--- src/rtl/btn_press_gen.sv ---
`default_nettype none
// ============================================================================
// Module      : btn_press_gen
// Description : Turns one-cycle press requests into timed button presses
//               (HOLD high, then GAP low) with an optional 7-deep request
//               queue enabled by the BTN_PRESS_GEN_QUEUE_EN macro.
// Revision    : 1.0 - initial release
// ============================================================================
module btn_press_gen #(
    parameter int TICK_DIV   = 100,
    parameter int HOLD_TICKS = 50,
    parameter int GAP_TICKS  = 10
) (
    input  logic       clk,
    input  logic       rst,
    input  logic       in_pulse,
    output logic       out_btn,
    output logic       busy,
    output logic [2:0] pend_cnt,
    output logic       ovf
);

    localparam int c_PRESC_W  = $clog2(TICK_DIV);
    localparam int c_TICK_MAX = (HOLD_TICKS > GAP_TICKS) ? HOLD_TICKS : GAP_TICKS;
    localparam int c_TICK_W   = (c_TICK_MAX > 1) ? $clog2(c_TICK_MAX) : 1;

    typedef enum logic [1:0] {
        ST_IDLE = 2'd0,
        ST_HOLD = 2'd1,
        ST_GAP  = 2'd2
    } state_t;

    state_t                 r_state;
    logic [c_PRESC_W-1:0]   r_presc;
    logic [c_TICK_W-1:0]    r_ticks;
    logic                   r_out;
    logic                   r_ovf;
    logic                   w_tick;
    logic                   w_drop;

    assign w_tick  = (r_presc == c_PRESC_W'(TICK_DIV - 1));
    assign busy    = (r_state != ST_IDLE);
    assign out_btn = r_out;
    assign ovf     = r_ovf;

`ifdef BTN_PRESS_GEN_QUEUE_EN
    logic [2:0] r_pend;

    // A request arriving in IDLE starts the press directly, so it neither
    // consumes nor adds a queue entry.
    always_ff @(posedge clk) begin
        if (rst) begin
            r_pend <= 3'd0;
        end else if (r_state == ST_IDLE) begin
            if (!in_pulse && r_pend != 3'd0)
                r_pend <= r_pend - 3'd1;
        end else if (in_pulse && r_pend != 3'd7) begin
            r_pend <= r_pend + 3'd1;
        end
    end

    assign pend_cnt = r_pend;
    assign w_drop   = (r_state != ST_IDLE) && in_pulse && (r_pend == 3'd7);
`else
    assign pend_cnt = 3'd0;
    assign w_drop   = (r_state != ST_IDLE) && in_pulse;
`endif

    always_ff @(posedge clk) begin
        if (rst) begin
            r_state <= ST_IDLE;
            r_presc <= '0;
            r_ticks <= '0;
            r_out   <= 1'b0;
            r_ovf   <= 1'b0;
        end else begin
            r_presc <= w_tick ? '0 : r_presc + 1'b1;
            if (w_drop)
                r_ovf <= 1'b1;

            case (r_state)
                ST_IDLE: begin
                    if (in_pulse || pend_cnt != 3'd0) begin
                        r_state <= ST_HOLD;
                        r_out   <= 1'b1;
                        r_presc <= '0;
                        r_ticks <= '0;
                    end
                end
                ST_HOLD: begin
                    if (w_tick) begin
                        if (r_ticks == c_TICK_W'(HOLD_TICKS - 1)) begin
                            r_state <= ST_GAP;
                            r_out   <= 1'b0;
                            r_ticks <= '0;
                        end else begin
                            r_ticks <= r_ticks + 1'b1;
                        end
                    end
                end
                ST_GAP: begin
                    if (w_tick) begin
                        if (r_ticks == c_TICK_W'(GAP_TICKS - 1)) begin
                            r_state <= ST_IDLE;
                            r_ticks <= '0;
                        end else begin
                            r_ticks <= r_ticks + 1'b1;
                        end
                    end
                end
                default: begin
                    r_state <= ST_IDLE;
                    r_out   <= 1'b0;
                end
            endcase
        end
    end

endmodule
`default_nettype wire

--- config.mk ---
export PLATFORM = ihp-sg13g2
export DESIGN_NAME = btn_press_gen
export DESIGN_NICKNAME = d
export VERILOG_FILES = /design/src/rtl/btn_press_gen.sv
export SDC_FILE = /design/constraint.sdc
export NUM_CORES = 1
export LEC_CHECK = 0
export BUFFER_PORTS_ARGS = -buffer_cell sg13g2_buf_2
export CAP_MARGIN = 10
export CORE_MARGIN = 18
export CORE_UTILIZATION = 45
export CTS_CLUSTER_SIZE = 7
export DETAILED_ROUTE_END_ITERATION = 10
export PLACE_DENSITY = 0.71
export SKIP_LAST_GASP = 1
export SYNTH_ARGS = -nofsm -noshare
export SYNTH_HDL_FRONTEND = slang
export SYNTH_SLANG_ARGS = --single-unit
--- constraint.sdc ---
create_clock -name clk -period 1.6 [get_ports clk]
set_input_delay 0.32 -clock clk [delete_from_list [all_inputs] [get_ports clk]]
set_output_delay 0.32 -clock clk [all_outputs]
set_load 0.05 [all_outputs]
==> run summary, run 1 <==
status: finished, final reports clean
H-tree levels: 2
slowest stage delay, CP: 0.22 ns
reg-to-reg setup timing slack: 0.48 ns
largest net degree at the start of global routing: 8
synth top area cells: dfrbpq_1 (47%), nor2_1 (7.4%), a21oi_1 (6.7%), o21ai_1 (4.7%), xnor2_1 (4.1%)
Net Sw Frac: 18.15%
final global-route overflow total: 0
Mapped Area: 0.001755 mm²
worst slew pin tran: 0.2707 ns
Root Buffer: buf_2
max-slew violation count: 0
setup_tns: 0 ns
dpl cell area: 0.001916 mm²
R2R Path Start: r_presc[0]
PwrDens: 413.3 mW/mm²
RePlAce Congestion: 0.4582
clock share of power: 20.1%
area growth from synthesis to layout: 12.72%
Tmin final: 1.124 ns
crit path DAT: 1.20 ns
Most used DFF post-synth: dfrbpq_1
fin cells: 147
CP Cell Sequence: nand4_1 -> nor4_2 -> buf_1 -> a21oi_1 -> o21ai_1 -> a21oi_1
initial DRC count: 76
Worst Path Max Fanout: 6
Final Core Density: 52.81%
tapcell count: 0
Core Area: 0.003745 mm²
sequential share of power: 72.0%
synth warn: 1
vias: 814
final worst-path cycle share: 70.23%
vias in the first global route: 751
GRT Overall Usage: 4.350%
Synth Area per Inst: 14.87 µm²
switching pwr: 148.4 µW
Critical Path Most Common Cell: a21oi_1
Worst Min Path Start: rst
maximum clock rate: 0.8899 GHz
die width: 98.44 µm
CTS Hold Buffers Added: 0
global-route wire length before repair: 4312 µm
final net count: 149
library cells used by synthesis: 26
Hold Path Sink: out_btn
clock slew at reported path FFs: 0.05 ns
Initial Util: 46.85%
DP Cell Count: 139
critical path type: reg -> reg
initial antenna violation count: 0
Clock Sinks: 17
maximum vdd drop: 2.507 mV
worst skew pair latency: 0.19 ns
wirelength, routed: 2585 µm
clock buffer depth: 2
CTS tree: done
register area share after synthesis: 47.47%
Rows: 16
# setup viols final: 0
Worst Setup Slack, final: 0.4763 ns
Min Hold Slack: 0.2725 ns
HPWL Detailed: 1975 µm
worst flop-to-flop path endpoint: out_btn
DR WL/cell: 17.59 µm
height of the die: 98.44 µm
worst min path class: in -> reg
DP Worst Slack: 0.4920 ns
Final Instance Area: 0.001978 mm²
post-CTS setup buffers: 0
Residual DRC: 0
die area: 0.009690 mm²
max-fanout violation count: 0
RSZ-0062 raised after global routing: false
multi-input logic area: 821.9 µm²
critical path buffer and inverter count: 1
via/cell ratio: 5.537
Pint: 669.0 µW
Synth area leader: dfrbpq_1
Synth Register Bits: 17
CP endpoint kind: register
CTS resizes: 0
Reg area: 832.8 µm²
hold depth: 2
ANT nets after route: 0
Logic pwr share: 7.9%
Top delay family on crit path: simple AND/OR/NAND/NOR gates
Worst EP required: 1.67 ns
Syn Inst Count: 118
Lkg Pwr: 118.1 nW
port bufs: 5
share of layout cells above drive strength 1: 9.524%
top-area cell type share of the netlist area: 47.47%
skew final: 0.002769 ns
Pwr Total: 817.5 µW
r2r worst-path depth: 6
TritonCTS buffer count: 5
fillers: 208
CP max stage cell: dfrbpq_1
final hold vios: 0
n_diodes: 0
Max-cap violations: 0
Slew headroom: 89.21%
number of I/O pins: 9
Critical Path Start Type: register
DRT Pass-1 Iters: 4
## power groups by stage
stage	Clock (mW)	Combinational, mW	Sequential [mW]
after floorplan	0	0.0455	0.603
after global placement	0	0.0634	0.598
after detailed placement	0	0.0636	0.598
after CTS	0.175	0.0639	0.588
after global routing	0.195	0.0712	0.589
final	0.164	0.0642	0.589
## worst max path at each step
stage                     startpoint          to  cells after the start
after detailed placement  r_presc[0]     out_btn                      6
final                     r_presc[0]     out_btn                      6
after global placement    r_presc[0]     out_btn                      6
after CTS                 r_presc[0]     out_btn                      6
after floorplan           r_state[1]  r_ticks[2]                      7
after global routing      r_presc[0]     out_btn                      6
## cells in the final DEF, fill, tap and decap left out
cell       n
nor2b_1    4
inv_1     12
dfrbpq_1  17
tiehi     17
nor4_1     2
buf_1      3
and2_1     1
nand3b_1   1
or2_2      1
nand3_1    4
o21ai_1    9
buf_2     10
nor3_1     5
or2_1      1
a21oi_1   13
xnor2_1    5
nand4_1    4
nor4_2     1
nor2_1    18
tielo      3
or3_1      1
a21o_2     1
a21oi_2    1
nand2b_1   4
nand2_1    5
a221oi_1   2
xor2_1     2
## final cells by class
| class | instances | share of cell area (%) |
|---|---|---|
| clock buffers | 5 | 2.294 |
| clock inverters | 3 | 0.8257 |
| inverters | 9 | 2.477 |
| multi-input cells | 85 | 41.56 |
| flip-flops and latches | 17 | 42.11 |
| tie cells | 20 | 7.339 |
| repair buffers | 8 | 3.394 |
## synthesized netlist by cell type (2+ instances only)
master	instances
inv_1	9
nor2b_1	4
buf_1	5
nand4_1	4
nand2b_1	4
nor4_1	2
nand3_1	4
a21oi_1	13
nor3_1	5
nor2_1	18
xor2_1	2
a221oi_1	2
dfrbpq_1	17
nand2_1	5
xnor2_1	5
o21ai_1	9
## routing by layer
| metal | global-route usage (%) | vias up | routed length (µm) |
|---|---|---|---|
| Metal2 | 11.88 | 342 | 1446 |
| Metal4 | 0 | 0 | 111 |
| Metal1 | - | 448 | - |
| Metal5 | 0 | - | 0 |
| Metal3 | 6.276 | 24 | 1027 |
## logic make-up after synthesis
family,count (synthesis),synth area share [%]
other,2,0.8273
buffers and inverters,14,4.860
AO/OA/AOI/OAI,26,14.68
AND/OR/NAND/NOR,52,26.37
XOR/XNOR,7,5.791
flip-flops,17,47.47
## worst reg2reg max path, stage by stage (launching register included)
cell,delay (ns)
dfrbpq_1,0.22
nand4_1,0.14
nor4_2,0.20
buf_1,0.19
a21oi_1,0.09
o21ai_1,0.10
a21oi_1,0.07
## sequential cells by signal, summed over array words and instances, names as in the netlist
name,flops
r_presc,7
r_ticks,6
r_state,2
out_btn,1
ovf,1
(Power assumes the default switching activity.)
==> run 2, diff against run 1 <==
clock period = 1.2 ns   (was 1.6 ns; I/O delays follow)
==> run 2 against run 1 <==
Net effect: critical endpoint is now r_ticks[5]; final cell count up 1.4%; die area unchanged; largest power group unchanged; global-route usage about the same.
==> run summary, run 2 (synthesis results as in run 1) <==
share of layout cells above drive strength 1: 10.07%
critical path type: reg -> reg
initial DRC count: 87
Lkg Pwr: 114.4 nW
WP depth: 5
height of the die: 98.44 µm
Rows: 16
DP Cell Count: 141
Core Area: 0.003745 mm²
status: finished, final reports clean
port bufs: 5
max-fanout violation count: 0
TritonCTS buffer count: 5
PwrDens: 549.6 mW/mm²
vias in the first global route: 778
largest net degree at the start of global routing: 8
Worst Min Path Start: rst
Top delay family on crit path: simple AND/OR/NAND/NOR gates
crit path DAT: 1.16 ns
RePlAce Congestion: 0.4609
Root Buffer: buf_2
dpl cell area: 0.001932 mm²
Final Instance Area: 0.001994 mm²
Max-cap violations: 0
ANT nets after route: 0
critical path buffer and inverter count: 0
Metal2 wire length: 1484 µm
tapcell count: 0
RSZ-0062 raised after global routing: false
top flop regs: r_presc x7, r_ticks x6, r_state x2
Slew headroom: 88.51%
hold depth: 2
number of I/O pins: 9
slowest stage delay, CP: 0.29 ns
Clock Sinks: 17
via/cell ratio: 5.604
r2r worst-path depth: 5
worst skew pair latency: 0.19 ns
worst min path class: in -> reg
most frequent cells in the layout: nor2_1 (18), dfrbpq_1 (17), tiehi (17)
worst slew pin tran: 0.2882 ns
maximum clock rate: 0.9234 GHz
CP endpoint kind: register
DR WL Metal3: 1040 µm
Critical Path Start Type: register
max-slew violation count: 0
CTS Hold Buffers Added: 0
Initial Util: 46.85%
vias: 835
die width: 98.44 µm
skew final: 0.003225 ns
Largest register FFs: 7
clock slew at reported path FFs: 0.06 ns
Biggest register: r_presc
final hold vios: 0
CP max stage cell: nor4_1
CTS resizes: 0
Residual DRC: 0
initial antenna violation count: 0
global-route wire length before repair: 4471 µm
post-CTS setup buffers: 0
H-tree levels: 2
wirelength, routed: 2666 µm
final net count: 151
fin cells: 149
# setup viols final: 0
maximum vdd drop: 2.391 mV
Worst Path Max Fanout: 7
Worst EP required: 1.27 ns
final global-route overflow total: 0
DRT Pass-1 Iters: 4
Metal4 WL: 140 µm
setup_tns: 0 ns
crit path from: r_ticks[0]
DR WL/cell: 17.89 µm
final worst-path cycle share: 90.25%
most common cell after layout, fill and taps aside: nor2_1
R2R Path Start: r_ticks[0]
CP Cell Sequence: nand2b_1 -> nor4_1 -> a221oi_1 -> o21ai_1 -> a21oi_1
GRT Overall Usage: 4.384%
CTS tree: done
area growth from synthesis to layout: 13.65%
HPWL Detailed: 2129 µm
clock buffer depth: 2
n_diodes: 0
Tmin final: 1.083 ns
die area: 0.009690 mm²
-- run 2: final cells by class --
type / count / area (µm²)
Clock buffer: 5 / 45.36
Clock inverter: 3 / 16.33
Fill cell: 221 / 1751
Inverter: 9 / 48.99
Multi-Input combinational cell: 85 / 821.9
Sequential cell: 17 / 832.8
Tie cell: 20 / 145.2
Timing Repair Buffer: 10 / 83.46
-- run 2: path summary, 6_finish.rpt --
kind,endpoint,slack (ns)
max reg2reg,r_ticks[5],0.12
min,out_btn,0.20
max,r_ticks[5],0.12
min reg2reg,ovf,0.30
-- run 2: power by group --
group	total, mW	internal, mW	switching (mW)
clock network	0.222	0.0903	0.132
logic	0.0896	0.0259	0.0637
registers	0.784	0.777	0.00706
-- run 2: metrics by stage --
step	hold WS [ns]	utilization [%]	power, mW	setup WS (ns)
6_report	0.1988	53.25	1.096	0.1170
5_1_grt	0.1746	53.25	1.141	0.02520
3_5_place_dp	0.2911	51.60	0.8851	0.1258
3_3_place_gp	0.2789	51.60	0.8838	0.1734
4_1_cts	0.1859	53.25	1.106	0.1131
2_1_floorplan	0.2673	-	0.8645	0.06010
-- run 2: layer usage --
metal / vias to the layer above / global-route usage (%) / share of wire, %
Metal5: - / 0 / 0
Metal4: 0 / 0.4167 / 5.3
Metal3: 29 / 6.315 / 39
Metal2: 352 / 11.56 / 56
Metal1: 454 / - / -
==> run 3, diff against run 2 <==
RECOVER_POWER = 50   (was unset)
==> run 3 against run 2 <==
Net effect: global-route usage is the same; clock skew about the same; worst setup slack got worse by 0.0047 ns; final cell count did not move; maximum frequency decreased by 0.43%; first-iteration DRC count down 17%; via count decreased by 0.60%.
==> run summary, run 3 (synthesis results as in run 1) <==
largest net degree at the start of global routing: 8
Logic pwr share: 8.1%
global-route wire length before repair: 4471 µm
Clock Sinks: 17
CP endpoint kind: register
switching pwr: 203.5 µW
reg-to-reg setup timing slack: 0.11 ns
max-fanout violation count: 0
maximum vdd drop: 2.390 mV
Core Area: 0.003745 mm²
CTS tree: done
HPWL Detailed: 2129 µm
DP Worst Slack: 0.1258 ns
Final Core Density: 53.10%
initial antenna violation count: 0
Rows: 16
worst flop-to-flop path endpoint: out_btn
setup_tns: 0 ns
die area: 0.009690 mm²
area growth from synthesis to layout: 13.34%
ANT nets after route: 0
status: finished, final reports clean
wirelength, routed: 2672 µm
Hold Path Sink: out_btn
max-slew violation count: 0
critical path type: reg -> reg
most frequent cells in the layout: nor2_1 (18), dfrbpq_1 (17), tiehi (17)
crit path DAT: 1.16 ns
share of layout cells above drive strength 1: 8.054%
CTS resizes: 0
H-tree levels: 2
maximum clock rate: 0.9194 GHz
# setup viols final: 0
via/cell ratio: 5.570
Slew headroom: 88.73%
n_diodes: 0
Biggest register: r_presc
clock share of power: 20.4%
clock slew at reported path FFs: 0.06 ns
Largest register FFs: 7
Tmin final: 1.088 ns
final global-route overflow total: 0
final worst-path cycle share: 90.64%
Worst Setup Slack, final: 0.1123 ns
hold depth: 2
Pint: 892.1 µW
initial DRC count: 72
final hold vios: 0
Initial Util: 46.85%
r2r worst-path depth: 6
Net Sw Frac: 18.57%
clock buffer depth: 2
DR WL/cell: 17.93 µm
most common cell after layout, fill and taps aside: nor2_1
Max-cap violations: 0
worst skew pair latency: 0.19 ns
Lkg Pwr: 115.0 nW
vias in the first global route: 778
PwrDens: 551.0 mW/mm²
R2R Path Start: r_presc[6]
vias: 830
die width: 98.44 µm
CTS Hold Buffers Added: 0
Residual DRC: 0
TritonCTS buffer count: 5
GRT Overall Usage: 4.384%
port bufs: 5
number of I/O pins: 9
Pwr Total: 1.096 mW
post-CTS setup buffers: 0
height of the die: 98.44 µm
worst min path class: in -> reg
tapcell count: 0
worst slew pin tran: 0.2825 ns
RePlAce Congestion: 0.4609
DRT Pass-1 Iters: 4
skew final: 0.003341 ns
Worst Min Path Start: rst
Root Buffer: buf_2
top flop regs: r_presc x7, r_ticks x6, r_state x2
sequential share of power: 71.5%
final net count: 151
Worst EP required: 1.28 ns
RSZ-0062 raised after global routing: false
Critical Path Start Type: register
Worst Path Max Fanout: 6
## run 3: critical path: stages, from the launching register on
cell and delay, ns:
dfrbpq_1 0.20, nand4_1 0.14, nor4_2 0.20, buf_1 0.18, a21oi_1 0.09, o21ai_1 0.09
a21oi_1 0.08
## run 3: worst max path at each step
stage,start,to,cells after the start
2_1_floorplan,r_state[1],r_ticks[2],7
3_3_place_gp,r_ticks[0],r_ticks[5],5
3_5_place_dp,r_presc[6],r_ticks[5],5
4_1_cts,r_presc[6],r_ticks[5],5
5_1_grt,r_ticks[0],r_ticks[5],5
6_report,r_presc[6],out_btn,6
## run 3: layout make-up
cell class	instances	area (µm²)
flip-flops and latches	17	832.8
clock inverters	3	16.33
repair buffers	10	78.02
multi-input cells	85	821.9
tie cells	20	145.2
inverters	9	48.99
fillers	219	1756
clock buffers	5	45.36
## run 3: power by group through the flow
stage	sequential (mW)	clock, mW	combinational, mW
3_3_place_gp	0.796	0	0.0877
6_report	0.784	0.223	0.0887
3_5_place_dp	0.797	0	0.0883
4_1_cts	0.783	0.233	0.0888
2_1_floorplan	0.804	0	0.0607
5_1_grt	0.783	0.259	0.0982
## run 3: metrics by stage
stage                     std cells  instance area (µm²)  hold slack, ns
after floorplan                 136                 1885          0.2673
after global placement          141                 1932          0.2789
after detailed placement        141                 1932          0.2911
after CTS                       149                 1994          0.1859
after global routing            149                 1989          0.1746
final                           149                 1989          0.1970
## run 3: routing by layer
| layer | GRT usage (%) | vias up | wire [µm] |
|---|---|---|---|
| Metal1 | - | 454 | - |
| Metal2 | 11.56 | 351 | 1514 |
| Metal3 | 6.315 | 25 | 1048 |
| Metal4 | 0.4167 | 0 | 109 |
| Metal5 | 0 | - | 0 |
